This design was run with modified .lib files in place of the original ASAP7 PDK's. Gate delays, capacitances and power were changed (see the excerpt below), so these are not the results of the original ASAP7. The PDK's .lef, .gds and wire RC files are unchanged.

===== src/rtl/sys_defs.sv =====
// Shared rename-stage definitions.
//   PHYS_TAG   physical register tag
//   MAP_ENTRY  one map-table entry {phys_reg, ready}
//   CDB_ENTRY  one CDB broadcast {valid, tag}
//   MAP_TABLE  a whole architectural map (`ARCH_REG_SZ entries)
//   CKPT_ID    checkpoint slot id
// Sizing macros: `ARCH_REG_SZ, `N (CDB width), `NUM_CKPT, `PHYS_REG_SZ.
`ifndef SYS_DEFS_SVH
`define SYS_DEFS_SVH
`define ARCH_REG_SZ 32
`define N 2
`define NUM_CKPT 4
`define PHYS_REG_SZ 64
`endif

package sys_defs;

  localparam int PHYS_TAG_W = $clog2(`PHYS_REG_SZ);

  typedef logic [PHYS_TAG_W-1:0] PHYS_TAG;

  typedef struct packed {
    PHYS_TAG phys_reg;
    logic    ready;
  } MAP_ENTRY;

  typedef struct packed {
    logic    valid;
    PHYS_TAG tag;
  } CDB_ENTRY;

  typedef MAP_ENTRY [`ARCH_REG_SZ-1:0] MAP_TABLE;

  typedef logic [$clog2(`NUM_CKPT)-1:0] CKPT_ID;

  typedef enum logic {
    IDLE,
    RESTORE
  } ckpt_state_e;

  // True when any valid CDB lane carries tag t.
  function automatic logic tag_hit(input PHYS_TAG t, input CDB_ENTRY [`N-1:0] cdb);
    logic hit;
    hit = 1'b0;
    for (int k = 0; k < `N; k++) begin
      if (cdb[k].valid && (cdb[k].tag == t)) hit = 1'b1;
    end
    return hit;
  endfunction

endpackage


===== src/rtl/map_ready_merge.sv =====
// Combinational wakeup merge for a whole map table.
//   map_in   map table as stored
//   cdb      this cycle's CDB broadcasts
//   map_out  map_in with ready set on every entry whose phys_reg is broadcast
module map_ready_merge
  import sys_defs::*;
(
  input  MAP_TABLE             map_in,
  input  CDB_ENTRY [`N-1:0]    cdb,
  output MAP_TABLE             map_out
);

  always_comb begin
    map_out = map_in;
    for (int r = 0; r < `ARCH_REG_SZ; r++) begin
      if (tag_hit(map_in[r].phys_reg, cdb)) map_out[r].ready = 1'b1;
    end
  end

endmodule


===== src/rtl/rename_checkpoint_ctrl.sv =====
// Branch checkpoint manager for the rename stage.
// Keeps one copy of the speculative map per in-flight branch in a circular
// buffer (allocated in order, freed out of order), snoops the CDB into every
// stored copy, and on a mispredict drives the saved map to the map table's
// restore port for exactly one cycle.
//   clock, reset         clock; asynchronous active-low reset
//   ckpt_req/ckpt_table  branch checkpoint request and the map it sees
//   ckpt_gnt/ckpt_id     grant and assigned slot
//   ckpt_full            no free slot (registered occupancy only)
//   resolve_*            branch resolution (id, mispredict flag)
//   cdb_broadcasts       completing tags
//   table_restore(_en)   restore map and one-cycle load strobe
//   resolve_err          sticky: a resolve named a non-live slot
module rename_checkpoint_ctrl
  import sys_defs::*;
#(
  parameter int NUM_CKPT   = `NUM_CKPT,
  parameter int CKPT_IDX_W = $clog2(NUM_CKPT)
) (
  input  logic                  clock,
  input  logic                  reset,
  input  logic                  ckpt_req,
  input  MAP_TABLE              ckpt_table,
  output logic                  ckpt_gnt,
  output logic [CKPT_IDX_W-1:0] ckpt_id,
  output logic                  ckpt_full,
  input  logic                  resolve_valid,
  input  logic [CKPT_IDX_W-1:0] resolve_id,
  input  logic                  resolve_mispredict,
  input  CDB_ENTRY [`N-1:0]     cdb_broadcasts,
  output MAP_TABLE              table_restore,
  output logic                  table_restore_en,
  output logic                  resolve_err
);

  localparam int PTR_W = CKPT_IDX_W + 1;
  typedef logic [PTR_W-1:0] ptr_t;

  // Pointers carry a wrap bit above the slot index so full and empty differ.
  ptr_t                head_q, head_d;
  ptr_t                tail_q, tail_d;
  logic [NUM_CKPT-1:0] valid_q, valid_d;
  ckpt_state_e         state_q, state_d;
  logic                resolve_err_q, resolve_err_d;
  MAP_TABLE            restore_q, restore_d;
  MAP_TABLE            store_q      [NUM_CKPT];
  MAP_TABLE            store_d      [NUM_CKPT];
  MAP_TABLE            store_merged [NUM_CKPT];
  MAP_TABLE            restore_merged;
  MAP_TABLE            req_merged;

  // Wakeup merges: one per stored slot, one for the restore copy, one for the
  // incoming request so a tag completing in the grant cycle is not lost.
  for (genvar g = 0; g < NUM_CKPT; g++) begin : g_slot_merge
    map_ready_merge u_slot_merge (
      .map_in  (store_q[g]),
      .cdb     (cdb_broadcasts),
      .map_out (store_merged[g])
    );
  end

  map_ready_merge u_restore_merge (
    .map_in  (restore_q),
    .cdb     (cdb_broadcasts),
    .map_out (restore_merged)
  );

  map_ready_merge u_req_merge (
    .map_in  (ckpt_table),
    .cdb     (cdb_broadcasts),
    .map_out (req_merged)
  );

  logic [CKPT_IDX_W-1:0] head_idx, tail_idx, off_idx;
  ptr_t                  span, rid_ptr, squash_span;
  logic                  is_idle, rid_live, mp_fire, ok_fire, err_fire;

  // NOTE: every _d variable gets its hold value first, so no path through this
  // block leaves a variable unassigned and no latch is inferred.
  always_comb begin
    head_idx  = head_q[CKPT_IDX_W-1:0];
    tail_idx  = tail_q[CKPT_IDX_W-1:0];
    span      = tail_q - head_q;
    ckpt_full = (span == ptr_t'(NUM_CKPT));
    is_idle   = (state_q == IDLE);
    rid_live  = valid_q[resolve_id];
    mp_fire   = is_idle & resolve_valid &  resolve_mispredict & rid_live;
    ok_fire   = is_idle & resolve_valid & ~resolve_mispredict & rid_live;
    err_fire  = is_idle & resolve_valid & ~rid_live;

    // A same-cycle mispredict squashes the requesting (younger) branch.
    ckpt_gnt  = is_idle & ckpt_req & ~ckpt_full & ~(resolve_valid & resolve_mispredict);
    ckpt_id   = tail_idx;

    // Full pointer of the resolving slot: a live slot lies in [head, tail), so
    // an index below head's index belongs to the next lap.
    rid_ptr     = {(resolve_id >= head_idx) ? head_q[CKPT_IDX_W] : ~head_q[CKPT_IDX_W],
                   resolve_id};
    squash_span = tail_q - rid_ptr;

    head_d        = head_q;
    tail_d        = tail_q;
    valid_d       = valid_q;
    state_d       = IDLE;
    resolve_err_d = resolve_err_q | err_fire;
    restore_d     = restore_merged;
    off_idx       = '0;
    for (int i = 0; i < NUM_CKPT; i++) begin
      store_d[i] = valid_q[i] ? store_merged[i] : store_q[i];
    end

    // Retire freed slots at the head, one per cycle.
    if ((span != '0) && !valid_q[head_idx]) head_d = head_q + ptr_t'(1);

    if (ckpt_gnt) begin
      store_d[tail_idx] = req_merged;
      valid_d[tail_idx] = 1'b1;
      tail_d            = tail_q + ptr_t'(1);
    end

    if (ok_fire) valid_d[resolve_id] = 1'b0;

    if (mp_fire) begin
      restore_d = store_merged[resolve_id];
      // Squash the resolving slot and every younger slot up to tail.
      for (int i = 0; i < NUM_CKPT; i++) begin
        off_idx = CKPT_IDX_W'(i) - resolve_id;
        if (ptr_t'({1'b0, off_idx}) < squash_span) valid_d[i] = 1'b0;
      end
      tail_d  = rid_ptr;
      state_d = RESTORE;
    end
  end

  // NOTE: sequential state uses non-blocking assignments so every flop samples
  // the pre-edge _d values regardless of statement order.
  always_ff @(posedge clock or negedge reset) begin
    if (!reset) begin
      head_q        <= '0;
      tail_q        <= '0;
      valid_q       <= '0;
      state_q       <= IDLE;
      resolve_err_q <= 1'b0;
      restore_q     <= '0;
    end else begin
      head_q        <= head_d;
      tail_q        <= tail_d;
      valid_q       <= valid_d;
      state_q       <= state_d;
      resolve_err_q <= resolve_err_d;
      restore_q     <= restore_d;
    end
  end

  // NOTE: the checkpoint payload is not reset; valid_q gates every use of it,
  // so clearing it would only add reset fanout to a wide array.
  always_ff @(posedge clock) begin
    for (int i = 0; i < NUM_CKPT; i++) begin
      store_q[i] <= store_d[i];
    end
  end

  // The restore strobe comes straight from state_q so an asserted reset drops
  // it without waiting for a clock.
  assign table_restore_en = (state_q == RESTORE);
  assign table_restore    = table_restore_en ? restore_merged : restore_q;
  assign resolve_err      = resolve_err_q;

endmodule


===== config.mk =====
export PLATFORM = asap7
export DESIGN_NAME = rename_checkpoint_ctrl
export DESIGN_NICKNAME = d
export VERILOG_FILES = /design/src/rtl/sys_defs.sv /design/src/rtl/map_ready_merge.sv /design/src/rtl/rename_checkpoint_ctrl.sv
export SDC_FILE = /design/constraint.sdc
export NUM_CORES = 2
export LEC_CHECK = 0
export BUFFER_PORTS_ARGS = -buffer_cell BUFx4_ASAP7_75t_R
export CAP_MARGIN = 15
export CORE_ASPECT_RATIO = 1.25
export CORE_UTILIZATION = 48
export CORNER = TC
export CTS_BUF_LIST = BUFx8_ASAP7_75t_R
export DETAILED_ROUTE_END_ITERATION = 7
export GPL_ROUTABILITY_DRIVEN = 0
export PLACE_DENSITY = 0.78
export RECOVER_POWER = 25
export SLEW_MARGIN = 20
export SYNTH_ARGS = -nofsm -noshare
export SYNTH_HDL_FRONTEND = slang
export SYNTH_SLANG_ARGS = --single-unit
export TC_NLDM_LIB_FILES = /design/modified/asap7sc7p5t_AO_RVT_TT_nldm_211120.lib /design/modified/asap7sc7p5t_INVBUF_RVT_TT_nldm_220122.lib /design/modified/asap7sc7p5t_OA_RVT_TT_nldm_211120.lib /design/modified/asap7sc7p5t_SIMPLE_RVT_TT_nldm_211120.lib /design/modified/asap7sc7p5t_SEQ_RVT_TT_nldm_220123.lib
export TNS_END_PERCENT = 20

===== constraint.sdc =====
# times in ps, capacitances in fF
create_clock -name clock -period 550 [get_ports clock]
set_input_delay 110 -clock clock [delete_from_list [all_inputs] [get_ports clock]]
set_output_delay 110 -clock clock [all_outputs]
set_load 1 [all_outputs]

===== asap7_excerpts/config.mk =====
# Some lines of asap7/config.mk
# The design's config.mk overrides what is set with ?=.
export DONT_USE_CELLS          = *x1p*_ASAP7* *xp*_ASAP7*
export DONT_USE_CELLS          += SDF* ICG*
export IO_PLACER_H             ?= M4
export IO_PLACER_V             ?= M5
export MIN_ROUTING_LAYER       ?= M2
export MIN_CLK_ROUTING_LAYER   ?= M4
export MAX_ROUTING_LAYER       ?= M7

===== asap7_excerpts/tech.lef =====
# Some lines of asap7/lef/asap7_tech_1x_201209.lef
LAYER M1
  TYPE ROUTING ;
  DIRECTION VERTICAL ;
  PITCH 0.036 ;
  WIDTH 0.018 ;
END M1
LAYER M2
  TYPE ROUTING ;
  DIRECTION HORIZONTAL ;
  WIDTH 0.018 ;
  PITCH 0.045 0.036 ;
END M2
LAYER M3
  TYPE ROUTING ;
  DIRECTION VERTICAL ;
  PITCH 0.036 ;
  WIDTH 0.018 ;
END M3
LAYER M4
  TYPE ROUTING ;
  DIRECTION HORIZONTAL ;
  PITCH 0.048 ;
  WIDTH 0.024 ;
END M4
LAYER M5
  TYPE ROUTING ;
  DIRECTION VERTICAL ;
  PITCH 0.048 ;
  WIDTH 0.024 ;
END M5
LAYER M6
  TYPE ROUTING ;
  DIRECTION HORIZONTAL ;
  PITCH 0.064 ;
  WIDTH 0.032 ;
END M6
LAYER M7
  TYPE ROUTING ;
  DIRECTION VERTICAL ;
  PITCH 0.064 ;
  WIDTH 0.032 ;
  TYPE ROUTING ;
  DIRECTION VERTICAL ;
END M7
# Some lines of asap7/lef/asap7sc7p5t_28_R_1x_220121a.lef
SITE asap7sc7p5t
  CLASS CORE ;
  SIZE 0.054 BY 0.270 ;
END asap7sc7p5t

===== asap7_excerpts/setRC.tcl =====
# Some lines of asap7/setRC.tcl
# kohm/um and fF/um, for estimates until the routed wires are extracted.
set_layer_rc -layer M2 -resistance 4.62311E-02 -capacitance 1.84542E-01
set_layer_rc -layer M3 -resistance 3.63251E-02 -capacitance 1.53955E-01
set_layer_rc -layer M4 -resistance 2.03083E-02 -capacitance 1.89434E-01
set_layer_rc -layer M5 -resistance 1.93005E-02 -capacitance 1.71593E-01
set_layer_rc -layer M6 -resistance 1.18619E-02 -capacitance 1.76146E-01
set_layer_rc -layer M7 -resistance 1.25311E-02 -capacitance 1.47030E-01
set_wire_rc -signal -resistance 3.23151E-02 -capacitance 1.73323E-01
set_wire_rc -clock -resistance 5.13971E-02 -capacitance 1.44549E-01

===== asap7_excerpts/modified/cells.lib =====
/* Modified .lib (not the original ASAP7 values) */
/* An excerpt, not the whole library; the values are the modified ones that the flow read. Cells:
   for some kinds of gate, the type with the most instances after synthesis. It also covers part of
   the worst setup path after layout. Delay tables are given for some arcs of that path, cut to the
   rows and columns near its slews and loads. Of an arc's conditions, only those that set its delay
   on the path are kept. The other tables are samples, cut to their first index points. All files
   have the units and conditions of the first. Other cells, attributes and tables are omitted. */
/* /design/modified/asap7sc7p5t_AO_RVT_TT_nldm_211120.lib (modified) */
library (asap7sc7p5t_AO_RVT_TT_nldm_211120) {
  delay_model : table_lookup;
  capacitive_load_unit (1,ff);
  leakage_power_unit : "1pW";
  time_unit : "1ps";
  voltage_unit : "1V";
  nom_voltage : 0.7;
  lu_table_template (delay_template_7x7_x1) {
    variable_1 : input_net_transition;
    variable_2 : total_output_net_capacitance;
  }
  power_lut_template (power_template_7x7_x1) {
    variable_1 : input_transition_time;
    variable_2 : total_output_net_capacitance;
  }
  cell (AO21x1_ASAP7_75t_R) {
    area : 0.08748;
    leakage_power () {
      value : 150.453;
    }
    pin (Y) {
      direction : output;
      function : "(A1 * A2) + (B)";
      internal_power () {
        related_pin : "B";
        when : "(!A1 * !A2)";
        rise_power (power_template_7x7_x1) {
          index_1 ("5, 10");
          index_2 ("0.72, 1.44");
          values ( \
            "0.0788362, 0.0819983", \
            "0.0755914, 0.0785749" \
          );
        }
      }
    }
    pin (A1) {
      direction : input;
      capacitance : 0.528224;
    }
    pin (A2) {
      direction : input;
      capacitance : 0.541519;
    }
    pin (B) {
      direction : input;
      capacitance : 0.5422;
    }
  }
  cell (AO222x2_ASAP7_75t_R) {
    area : 0.17496;
    pin (Y) {
      direction : output;
      function : "(A1 * A2) + (B1 * B2) + (C1 * C2)";
      timing () {
        related_pin : "C2";
        timing_sense : positive_unate;
        timing_type : combinational;
        when : "(A1 * !A2 * B1 * !B2 * C1)";
        cell_fall (delay_template_7x7_x1) {
          index_1 ("40, 80, 160");
          index_2 ("1.44, 2.88");
          values ( \
            "71.4178, 77.2605", \
            "87.0408, 93.2599", \
            "111.249, 117.954" \
          );
        }
      }
    }
    pin (A1) {
      direction : input;
      capacitance : 0.520561;
    }
    pin (A2) {
      direction : input;
      capacitance : 0.488933;
    }
    pin (B1) {
      direction : input;
      capacitance : 0.517178;
    }
    pin (B2) {
      direction : input;
      capacitance : 0.474094;
    }
    pin (C1) {
      direction : input;
      capacitance : 0.559687;
    }
    pin (C2) {
      direction : input;
      capacitance : 0.518498;
    }
  }
  cell (AOI21x1_ASAP7_75t_R) {
    area : 0.11664;
    pin (Y) {
      direction : output;
      function : "(!A1 * !B) + (!A2 * !B)";
      timing () {
        related_pin : "B";
        timing_sense : negative_unate;
        timing_type : combinational;
        when : "(A1 * !A2)";
        cell_rise (delay_template_7x7_x1) {
          index_1 ("5, 10, 20");
          index_2 ("1.44, 2.88, 5.76, 11.52");
          values ( \
            "18.4376, 26.3803, 42.0818, 73.31", \
            "20.5803, 28.5765, 44.2771, 75.5425", \
            "25.0923, 32.9969, 48.749, 80.0971" \
          );
        }
      }
    }
    pin (A1) {
      direction : input;
      capacitance : 1.05689;
    }
    pin (A2) {
      direction : input;
      capacitance : 0.915125;
    }
    pin (B) {
      direction : input;
      capacitance : 1.07765;
    }
  }
}
/* /design/modified/asap7sc7p5t_INVBUF_RVT_TT_nldm_220122.lib (modified) */
library (asap7sc7p5t_INVBUF_RVT_TT_nldm_211120) {
  lu_table_template (delay_template_7x7_x1) {
    variable_1 : input_net_transition;
    variable_2 : total_output_net_capacitance;
  }
  cell (BUFx2_ASAP7_75t_R) {
    area : 0.0729;
    leakage_power () {
      value : 113.234;
    }
    pin (Y) {
      direction : output;
      function : "A";
    }
    pin (A) {
      direction : input;
      capacitance : 0.544965;
    }
  }
  cell (BUFx4f_ASAP7_75t_R) {
    area : 0.11664;
    pin (Y) {
      direction : output;
      function : "A";
      timing () {
        related_pin : "A";
        timing_sense : positive_unate;
        timing_type : combinational;
        cell_rise (delay_template_7x7_x1) {
          index_1 ("40, 80, 160");
          index_2 ("2.88, 5.76");
          values ( \
            "36.3794, 41.0222", \
            "45.9901, 50.7299", \
            "58.6349, 63.789" \
          );
        }
      }
    }
    pin (A) {
      direction : input;
      capacitance : 1.02427;
    }
  }
  cell (INVx1_ASAP7_75t_R) {
    area : 0.04374;
    leakage_power () {
      value : 43.9966;
    }
    pin (Y) {
      direction : output;
      function : "!A";
      timing () {
        related_pin : "A";
        timing_sense : negative_unate;
        timing_type : combinational;
        cell_rise (delay_template_7x7_x1) {
          index_1 ("5, 10, 20");
          index_2 ("0.72, 1.44, 2.88");
          values ( \
            "6.83808, 9.74284, 15.4197", \
            "8.61237, 11.4997, 17.1398", \
            "11.4773, 15.1159, 20.953" \
          );
        }
      }
    }
    pin (A) {
      direction : input;
      capacitance : 0.843102;
    }
  }
}
/* /design/modified/asap7sc7p5t_OA_RVT_TT_nldm_211120.lib (modified) */
library (asap7sc7p5t_OA_RVT_TT_nldm_211120) {
  lu_table_template (delay_template_7x7_x1) {
    variable_1 : input_net_transition;
    variable_2 : total_output_net_capacitance;
  }
  cell (OA211x2_ASAP7_75t_R) {
    area : 0.11664;
    leakage_power () {
      value : 158.446;
    }
    pin (Y) {
      direction : output;
      function : "(A1 * B * C) + (A2 * B * C)";
      timing () {
        related_pin : "A1";
        timing_sense : positive_unate;
        timing_type : combinational;
        cell_rise (delay_template_7x7_x1) {
          index_1 ("5, 10, 20");
          index_2 ("1.44, 2.88, 5.76");
          values ( \
            "23.7048, 27.4773, 33.7758", \
            "24.9744, 28.7516, 35.0427", \
            "27.7633, 31.5269, 37.7994" \
          );
        }
      }
    }
    pin (A1) {
      direction : input;
      capacitance : 0.697972;
    }
    pin (A2) {
      direction : input;
      capacitance : 0.739178;
    }
    pin (B) {
      direction : input;
      capacitance : 0.563151;
    }
    pin (C) {
      direction : input;
      capacitance : 0.578369;
    }
  }
}
/* /design/modified/asap7sc7p5t_SIMPLE_RVT_TT_nldm_211120.lib (modified) */
library (asap7sc7p5t_SIMPLE_RVT_TT_nldm_211120) {
  lu_table_template (delay_template_7x7_x1) {
    variable_1 : input_net_transition;
    variable_2 : total_output_net_capacitance;
  }
  power_lut_template (power_template_7x7_x1) {
    variable_1 : input_transition_time;
    variable_2 : total_output_net_capacitance;
  }
  cell (AND3x2_ASAP7_75t_R) {
    area : 0.10206;
    pin (Y) {
      direction : output;
      function : "(A * B * C)";
      timing () {
        related_pin : "B";
        timing_sense : positive_unate;
        timing_type : combinational;
        cell_fall (delay_template_7x7_x1) {
          index_1 ("10, 20, 40");
          index_2 ("1.44, 2.88");
          values ( \
            "26.5743, 30.562", \
            "31.6269, 35.7338", \
            "40.2575, 44.5251" \
          );
        }
      }
    }
    pin (A) {
      direction : input;
      capacitance : 0.690836;
    }
    pin (B) {
      direction : input;
      capacitance : 0.644442;
    }
    pin (C) {
      direction : input;
      capacitance : 0.683413;
    }
  }
  cell (AND4x1_ASAP7_75t_R) {
    area : 0.10206;
    leakage_power () {
      value : 72.781;
    }
    pin (Y) {
      direction : output;
      function : "(A * B * C * D)";
    }
    pin (A) {
      direction : input;
      capacitance : 0.695705;
    }
    pin (B) {
      direction : input;
      capacitance : 0.64645;
    }
    pin (C) {
      direction : input;
      capacitance : 0.642686;
    }
    pin (D) {
      direction : input;
      capacitance : 0.664301;
    }
  }
  cell (MAJx2_ASAP7_75t_R) {
    area : 0.13122;
    leakage_power () {
      value : 330.357;
    }
    pin (Y) {
      direction : output;
      function : "(A * B) + (A * C) + (B * C)";
      timing () {
        related_pin : "A";
        timing_sense : positive_unate;
        timing_type : combinational;
        cell_rise (delay_template_7x7_x1) {
          index_1 ("5, 10");
          index_2 ("1.44, 2.88");
          values ( \
            "32.4917, 38.2572", \
            "34.7034, 40.4575" \
          );
        }
      }
    }
    pin (A) {
      direction : input;
      capacitance : 0.663356;
    }
    pin (B) {
      direction : input;
      capacitance : 1.25176;
    }
    pin (C) {
      direction : input;
      capacitance : 1.0645;
    }
  }
  cell (NAND2x1_ASAP7_75t_R) {
    area : 0.08748;
    leakage_power () {
      value : 133.204;
    }
    pin (Y) {
      direction : output;
      function : "(!A) + (!B)";
      timing () {
        related_pin : "A";
        timing_sense : negative_unate;
        timing_type : combinational;
        cell_rise (delay_template_7x7_x1) {
          index_1 ("5, 10");
          index_2 ("0.72, 1.44, 2.88");
          values ( \
            "10.7922, 13.875, 19.8877", \
            "12.5762, 15.7602, 21.7528" \
          );
        }
      }
    }
    pin (A) {
      direction : input;
      capacitance : 1.39616;
    }
    pin (B) {
      direction : input;
      capacitance : 1.39637;
    }
  }
  cell (NOR2x1_ASAP7_75t_R) {
    area : 0.08748;
    leakage_power () {
      value : 122.274;
    }
    pin (Y) {
      direction : output;
      function : "(!A * !B)";
      timing () {
        related_pin : "A";
        timing_sense : negative_unate;
        timing_type : combinational;
        cell_rise (delay_template_7x7_x1) {
          index_1 ("5, 10, 20");
          index_2 ("0.72, 1.44");
          values ( \
            "13.8642, 18.0554", \
            "16.1104, 20.3346", \
            "19.6766, 24.377" \
          );
        }
      }
    }
    pin (A) {
      direction : input;
      capacitance : 1.1015;
    }
    pin (B) {
      direction : input;
      capacitance : 1.1189;
    }
  }
  cell (OR3x1_ASAP7_75t_R) {
    area : 0.08748;
    leakage_power () {
      value : 143.24;
    }
    pin (Y) {
      direction : output;
      function : "(A) + (B) + (C)";
    }
    pin (A) {
      direction : input;
      capacitance : 0.66249;
    }
    pin (B) {
      direction : input;
      capacitance : 0.619429;
    }
    pin (C) {
      direction : input;
      capacitance : 0.61975;
    }
  }
  cell (OR4x1_ASAP7_75t_R) {
    area : 0.10206;
    pin (Y) {
      direction : output;
      function : "(A) + (B) + (C) + (D)";
      timing () {
        related_pin : "A";
        timing_sense : positive_unate;
        timing_type : combinational;
        cell_fall (delay_template_7x7_x1) {
          index_1 ("10, 20");
          index_2 ("0.72, 1.44");
          values ( \
            "29.29, 32.9527", \
            "31.3871, 35.058" \
          );
        }
      }
      timing () {
        related_pin : "C";
        timing_sense : positive_unate;
        timing_type : combinational;
        cell_fall (delay_template_7x7_x1) {
          index_1 ("20, 40");
          index_2 ("0.72, 1.44");
          values ( \
            "35.1393, 38.8166", \
            "38.6118, 42.2773" \
          );
        }
      }
    }
    pin (A) {
      direction : input;
      capacitance : 0.667716;
    }
    pin (B) {
      direction : input;
      capacitance : 0.618078;
    }
    pin (C) {
      direction : input;
      capacitance : 0.61351;
    }
    pin (D) {
      direction : input;
      capacitance : 0.6353;
    }
  }
  cell (TIEHIx1_ASAP7_75t_R) {
    area : 0.04374;
    leakage_power () {
      value : 0.859296;
    }
    pin (H) {
      direction : output;
      function : "1";
    }
  }
  cell (XOR2x2_ASAP7_75t_R) {
    area : 0.16038;
    leakage_power () {
      value : 256.046;
    }
    pin (Y) {
      direction : output;
      function : "(A * !B) + (!A * B)";
      timing () {
        related_pin : "A";
        timing_sense : positive_unate;
        timing_type : combinational;
        when : "!B";
        cell_rise (delay_template_7x7_x1) {
          index_1 ("5, 10, 20");
          index_2 ("1.44, 2.88, 5.76");
          values ( \
            "25.981, 30.3872, 37.9388", \
            "27.3415, 31.7448, 39.2963", \
            "29.8643, 34.247, 41.7722" \
          );
        }
      }
      internal_power () {
        related_pin : "B";
        when : "!A";
        rise_power (power_template_7x7_x1) {
          index_1 ("5, 10");
          index_2 ("1.44, 2.88");
          values ( \
            "0.118835, 0.122552", \
            "0.117154, 0.121075" \
          );
        }
      }
    }
    pin (A) {
      direction : input;
      capacitance : 1.105;
    }
    pin (B) {
      direction : input;
      capacitance : 1.16644;
    }
  }
}
/* /design/modified/asap7sc7p5t_SEQ_RVT_TT_nldm_220123.lib (modified) */
library (asap7sc7p5t_SEQ_RVT_TT_nldm_220123) {
  lu_table_template (delay_template_7x7) {
    variable_1 : input_net_transition;
    variable_2 : total_output_net_capacitance;
  }
  power_lut_template (passive_power_template_7x1) {
    variable_1 : input_transition_time;
  }
  cell (DFFASRHQNx1_ASAP7_75t_R) {
    area : 0.37908;
    pin (QN) {
      direction : output;
      function : "IQN";
      timing () {
        related_pin : "CLK";
        timing_sense : non_unate;
        timing_type : rising_edge;
        cell_fall (delay_template_7x7) {
          index_1 ("20, 40");
          index_2 ("1.44, 2.88, 5.76");
          values ( \
            "83.4463, 95.4442, 113.174", \
            "90.9241, 102.926, 120.66" \
          );
        }
      }
    }
    pin (CLK) {
      direction : input;
      capacitance : 0.606398;
    }
    pin (D) {
      direction : input;
      capacitance : 0.735799;
    }
    pin (RESETN) {
      direction : input;
      capacitance : 0.969125;
    }
    pin (SETN) {
      direction : input;
      capacitance : 1.41408;
    }
    ff (IQN,IQNN) {
      clear : "!SETN";
      clocked_on : "CLK";
      next_state : "!D";
      preset : "!RESETN";
    }
  }
  cell (DFFHQNx1_ASAP7_75t_R) {
    area : 0.2916;
    leakage_power () {
      value : 280.279;
    }
    pin (QN) {
      direction : output;
      function : "IQN";
    }
    pin (CLK) {
      direction : input;
      capacitance : 0.621904;
      internal_power () {
        when : "(!D * !QN)";
        fall_power (passive_power_template_7x1) {
          index_1 ("5, 10, 20");
          values ( \
            "0.631221, 0.627446, 0.620957" \
          );
        }
      }
    }
    pin (D) {
      direction : input;
      capacitance : 0.732057;
    }
    ff (IQN,IQNN) {
      clocked_on : "CLK";
      next_state : "!D";
    }
  }
}

Results with the modified .lib:
# After elaboration in Yosys (flattened, before gate mapping)
# Memory sizes are Yosys's and may differ from the RTL's.
# Cells that the tools add are included.
# totals
regBits	236
out_inout_bits	230
mem_bits_rw	896
elab_cells	1497
n_memories	1
# classes
n_reduce_logical	391
bitwise_logic	22
addsub	8
muxes	608
order_cmp	13
n_eq_ne	385
# memory_table
name	words	word_bits	read_ports	rd_ports_with_merged_regs	wr	line_no	text
store_q	4	224	4	0	4	rename_checkpoint_ctrl.sv:46	MAP_TABLE store_q [NUM_CKPT];
# ops
op	n
6-bit equality test	384
218-bit 2-to-1 mux	6
896-bit bitwise mux	1
896-bit 2-to-1 mux	1
224-bit 2-to-1 mux	3
1-bit 2-to-1 mux	586
224-bit binary-select mux with 2-bit select	1
224-bit demux with 2-bit select	1
1-bit logical AND	388
2-bit by 3-bit < comparator with 1-bit output	4
4-bit 2-to-1 mux	3
1-bit bitwise AND	10
2-bit by 3-bit < comparator with 1-bit output, second input constant	3
3-bit by 1-bit adder with 3-bit output, second input constant	2
3-bit >= comparator, second input constant	2
3-bit 2-to-1 mux	2
1-bit NOT	6
2-bit NOT with 3-bit output	2
3-bit subtractor	2
4-bit bitwise AND	1
1-bit binary-select mux with 2-bit select	2
1-bit demux with 2-bit select	2
2-bit by 1-bit >= comparator with 1-bit output, second input constant	2
4-bit NOT	1
other kinds (10)	12

# Depth between registers and ports, before layout
# depth
word_depth	10
depth_mapped	12

# Cells and area by module
# Synthesis repeated with hierarchy kept, for this count alone.
# hier_totals
hier_cells	13331
hier_area_um2	1573.197
# by_module_without_submodules
module	cells_per_inst	n_inst	seq_area_each_um2	area_each_um2
rename_checkpoint_ctrl	8591	1	350.736	958.825
map_ready_merge	790	6	0.000	102.395

# Least setup slack after synthesis
# OpenSTA, ideal clock, no wires.
# synth_path
path_type	input port to output port
from	in cdb_broadcasts[12] (netlist bit)
to	out table_restore[42] (netlist bit)
path_stages	9
t_arrival_ps	467.6
required_ps	440.0
n_path_buf	4
setup_slack_ps	-27.6
cell_sequence	BUFx2 -> BUFx2 -> BUFx3 -> BUFx3 -> XOR2x2 -> AND4x1 -> AND4x1 -> OR3x1 -> OA21x2
# synth_rtl
item	line_no	text
from (decl)	rename_checkpoint_ctrl.sv:30	input CDB_ENTRY [`N-1:0] cdb_broadcasts,
to (decl)	rename_checkpoint_ctrl.sv:31	output MAP_TABLE table_restore,

# Cells and area after synthesis, for the excerpt's cell types
# synth_cell_usage
cell_type	n	area_um2
XOR2x2	1718	275.533
AO21x1	906	79.257
DFFHQNx1	896	261.274
BUFx2	807	58.830
INVx1	760	33.242
AND4x1	571	58.276
OA211x2	548	63.919
NAND2x1	516	45.140
NOR2x1	371	32.455
OR3x1	329	28.781
DFFASRHQNx1	236	89.463
OR4x1	36	3.674
BUFx4f	19	2.216
AO222x2	15	2.624
AOI21x1	13	1.516
MAJx2	2	0.262
TIEHIx1	1	0.044
types not in the excerpt (29)	1702	205.928
all cells	9446	1242.435

# Worst setup path after layout, arc by arc
# Loads are pin plus wire capacitance. Wire resistance can move a delay away from a plain table lookup.
# layout_path_start
path_type	flip-flop to output port
launch_clock_arrival_ps	175.6
# layout_path_arcs
cell_type	pins	edge_in_out	input_wire_delay_ps	in_slew_ps	fanout	load_fF	cell_delay_ps	out_arrival_ps
DFFASRHQNx1	CLK to QN	rise to fall	0.0	21.7	3	4.45	105.2	280.8
AO222x2	C2 to Y	fall to fall	1.2	67.5	1	0.94	80.0	362.0
OR4x1	C to Y	fall to fall	0.1	20.2	1	0.82	35.7	397.8
OR4x1	A to Y	fall to fall	0.1	13.3	1	0.69	29.8	427.7
AND3x2	B to Y	fall to fall	0.0	12.2	2	2.32	30.0	457.7
AOI21x1	B to Y	fall to rise	0.4	18.3	1	3.31	34.3	492.3
BUFx4f	A to Y	rise to rise	0.9	55.8	1	1.24	37.5	530.7
# layout_capture
t_arrival_ps	530.9
required_ps	440.0
setup_slack_ps	-90.9

Results with the modified .lib:
==> impl_metrics.ini <==
[clocking]
clk_root_buffer_cell = BUFx8
clkLatencyLatePin_ps = 183
clock-sinks = 1132
cts_tree = done
htree_num_levels = 4
path_clk_slew_ps = 22
cts_buffer_depth = 4
cts_buffers = 165

[power_and_ir_drop]
p_leak_nw = 1220
clockPowerShare_pct = 12.6
p_comb_share_pct = 46.1
p_sw_share_pct = 40.9
power.internal_mw = 10.0
ir_drop_mv = 4.13
power_frac_seq_pct = 41.3
power_density_mw_per_mm2 = 12200
p_sw_mw = 6.93

[logic_synthesis]
yosys_most_used_dff = DFFHQNx1
synth_comb_area_leader = XOR/XNOR gates
ys_seq_area_share_pct = 28.2
ys_warn_count = 1
ys_seq_elements = 1132
synth-compound-area-share_pct = 16.2
synth_simple_gate_area_share_pct = 18.0
synth.distinct_cells = 46
synthArstFlopShare_pct = 20.8
synth_xor_area_share_pct = 28.5
avgSynthCellArea_um2 = 0.132
synth_cells = 9446
synth_fa_ha_area_share_pct = 0.0211
syn_area_mm2 = 0.00124

[sta]
finalHoldViolations = 0
timing.final.crit_share_pct = 117
setup_violations = 76
holdWs_ps = 22.8
rsz0062_at_grt = yes
max_freq_ghz = 1.56
skew_ps = 16.2
final.setup.worst_slack_ps = -90.9
fin_crit_ps = 641
worst_pin_slew_ps = 542
slew_headroom_pct = -69.5
slew_violations = 62

[global_route]
grt_pass1_wl_um = 56100
grt_pass1_vias = 86300
grt_max_degree = 78
grt_use_total_pct = 16.6
gr-total-overflow = 0

[floorplanning]
initial_utilization_pct = 48.2
core_mm2 = 0.00258
fp.dieH_um = 58.9
io_pins = 475
placement_rows = 210
die_x_um = 47.5
die_area_mm2 = 0.00280

[placement]
io_buffers = 474
dp_hpwl_um = 27800
dpl_cell_area_mm2 = 0.00131

[cells_and_area]
finish.utilization_pct = 54.0
drive_gt1_share_pct = 50.8
final_common_cell = XOR2x2
syn2layout_area_growth_pct = 12.0
final_area_mm2 = 0.00139
register_area_um2 = 351
nets = 10700
diodes = 0
final_cell_mix = XOR2x2, AO21x1, DFFHQNx1, INVx1, AND4x1
multi_input_area_um2 = 779
nFillCells = 11900

[setup_path]
critPathArrivalTime_ps = 531
path_max_fanout = 3
setup.worst_path.end_class = output port
critPathKind = flip-flop to output port
critical_path_required_ps = 440
startpoint_type = flip-flop

[route]
post_drt_via_cell_ratio = 8.69
wl_um = 40400
firstDrtPassIters = 5
drtIter0Drc = 2280
ant_nets = 0
num_vias = 96900
wl_per_cell_um = 3.63
drcViolationCount = 0

[flow_run]
drv_cap = 0

[status]
violations = max-slew violations, negative setup slack
status = finished with violations

[hold_path]
hold_path_class = primary input to flip-flop
[sequential cells by signal, summed over array words and instances (netlist names)]
signal            count
valid_q               4
tail_q                3
store_q             896
restore_q           224
resolve_err           1
head_q                3
table_restore_en      1
[cell usage after synthesis (all sizes together) (4+ instances only)]
cell | instances | area [µm²]
OA21 | 256 | 26.1
AO221 | 65 | 9.48
AND4 | 571 | 58.3
XOR2 | 1718 | 276
OA211 | 548 | 63.9
NAND3 | 4 | 0.642
AND3 | 164 | 14.7
AO21 | 906 | 79.3
AOI22 | 19 | 2.77
DFFHQN | 896 | 261
OR4 | 36 | 3.67
AND2 | 387 | 33.9
BUF | 975 | 79.0
AND5 | 4 | 0.467
OR3 | 329 | 28.8
AO222 | 15 | 2.62
XNOR2 | 487 | 78.1
NOR2 | 371 | 32.5
OA222 | 13 | 2.27
AO22 | 39 | 5.12
OA31 | 14 | 3.06
OR2 | 59 | 5.25
OAI22 | 7 | 1.02
NAND2 | 516 | 45.1
OAI21 | 4 | 0.467
INV | 761 | 33.3
OA22 | 22 | 3.21
DFFASRHQN | 236 | 89.5
AOI21 | 13 | 1.52
[cell families after synthesis]
group,count (synthesis)
AND/OR/NAND/NOR,2444
buffers and inverters,1736
AO/OA/AOI/OAI,1926
XOR/XNOR,2205
flip-flops,1132
other,1
adder cells (fa/ha/maj),2
[metal layers]
metal / wire length (µm) / up-vias / GRT usage (%)
M7: 26 / - / 0.122
M6: 55 / 10 / 0.0724
M5: 2260 / 40 / 5.86
M4: 6100 / 1588 / 4.98
M3: 20100 / 9442 / 35.4
M2: 11900 / 52700 / 34.4
M1: - / 33100 / -
[power by group through the flow]
stage / registers [mW] / clock network (mW) / logic, mW
after floorplan: 6.70 / 0 / 6.33
after global placement: 7.10 / 0 / 7.29
after detailed placement: 7.12 / 0 / 7.42
after CTS: 6.98 / 2.12 / 7.61
after global routing: 7.07 / 2.22 / 8.09
final: 7.02 / 2.14 / 7.82
[metrics by stage]
stage	cells	total power [mW]	worst slack [ps]	setup TNS (ps)
2_1_floorplan	9681	13.0	-3.77	-22.0
3_3_place_gp	10300	14.4	-31.6	-475
3_5_place_dp	10300	14.5	-36.0	-732
4_1_cts	11100	16.7	-114	-3083
5_1_grt	11200	17.4	-119	-3976
6_report	11200	17.0	-90.9	-2547
[timing repair]
action | 4_1_cts | 5_1_grt
hold endpoints to repair | 960 | 0
pin swaps | 51 | 89
setup buffers | 40 | 76
hold buffers | 423 | 0
endpoints found under the setup margin | 74 | 143
gates cloned | 0 | 0
[area by class of cell]
class | instances | share of cell area (%)
flip-flops and latches | 1132 | 25.2
well taps | 526 | 1.10
repair buffers | 1631 | 11.8
tie cells | 236 | 0.742
clock buffers | 189 | 2.38
multi-input cells | 6577 | 56.0
inverters | 761 | 2.41
clock inverters | 101 | 0.390
[worst paths after layout]
check | slack (ps) | from | cells after the start | end
setup / recovery | -91 | restore_q[184] | 6 | table_restore[182]
setup reg to reg | -17 | tail_q[2] | 9 | store_q[0][73]
hold / removal | 23 | ckpt_table[188] | 3 | store_q[3][188]
max in group asynchronous | 232 | reset | 4 | head_q[1]
min in group asynchronous | 107 | reset | 4 | restore_q[35]
hold reg to reg | 80 | resolve_err | 1 | resolve_err
[critical path, stage by stage (launching register included)]
cell         delay (ps)
DFFASRHQNx1         105
AO222x2              80
OR4x1                36
OR4x1                30
AND3x2               30
AOI21x1              34
BUFx4f               37
Note: power is estimated with default switching activity, not from simulation.
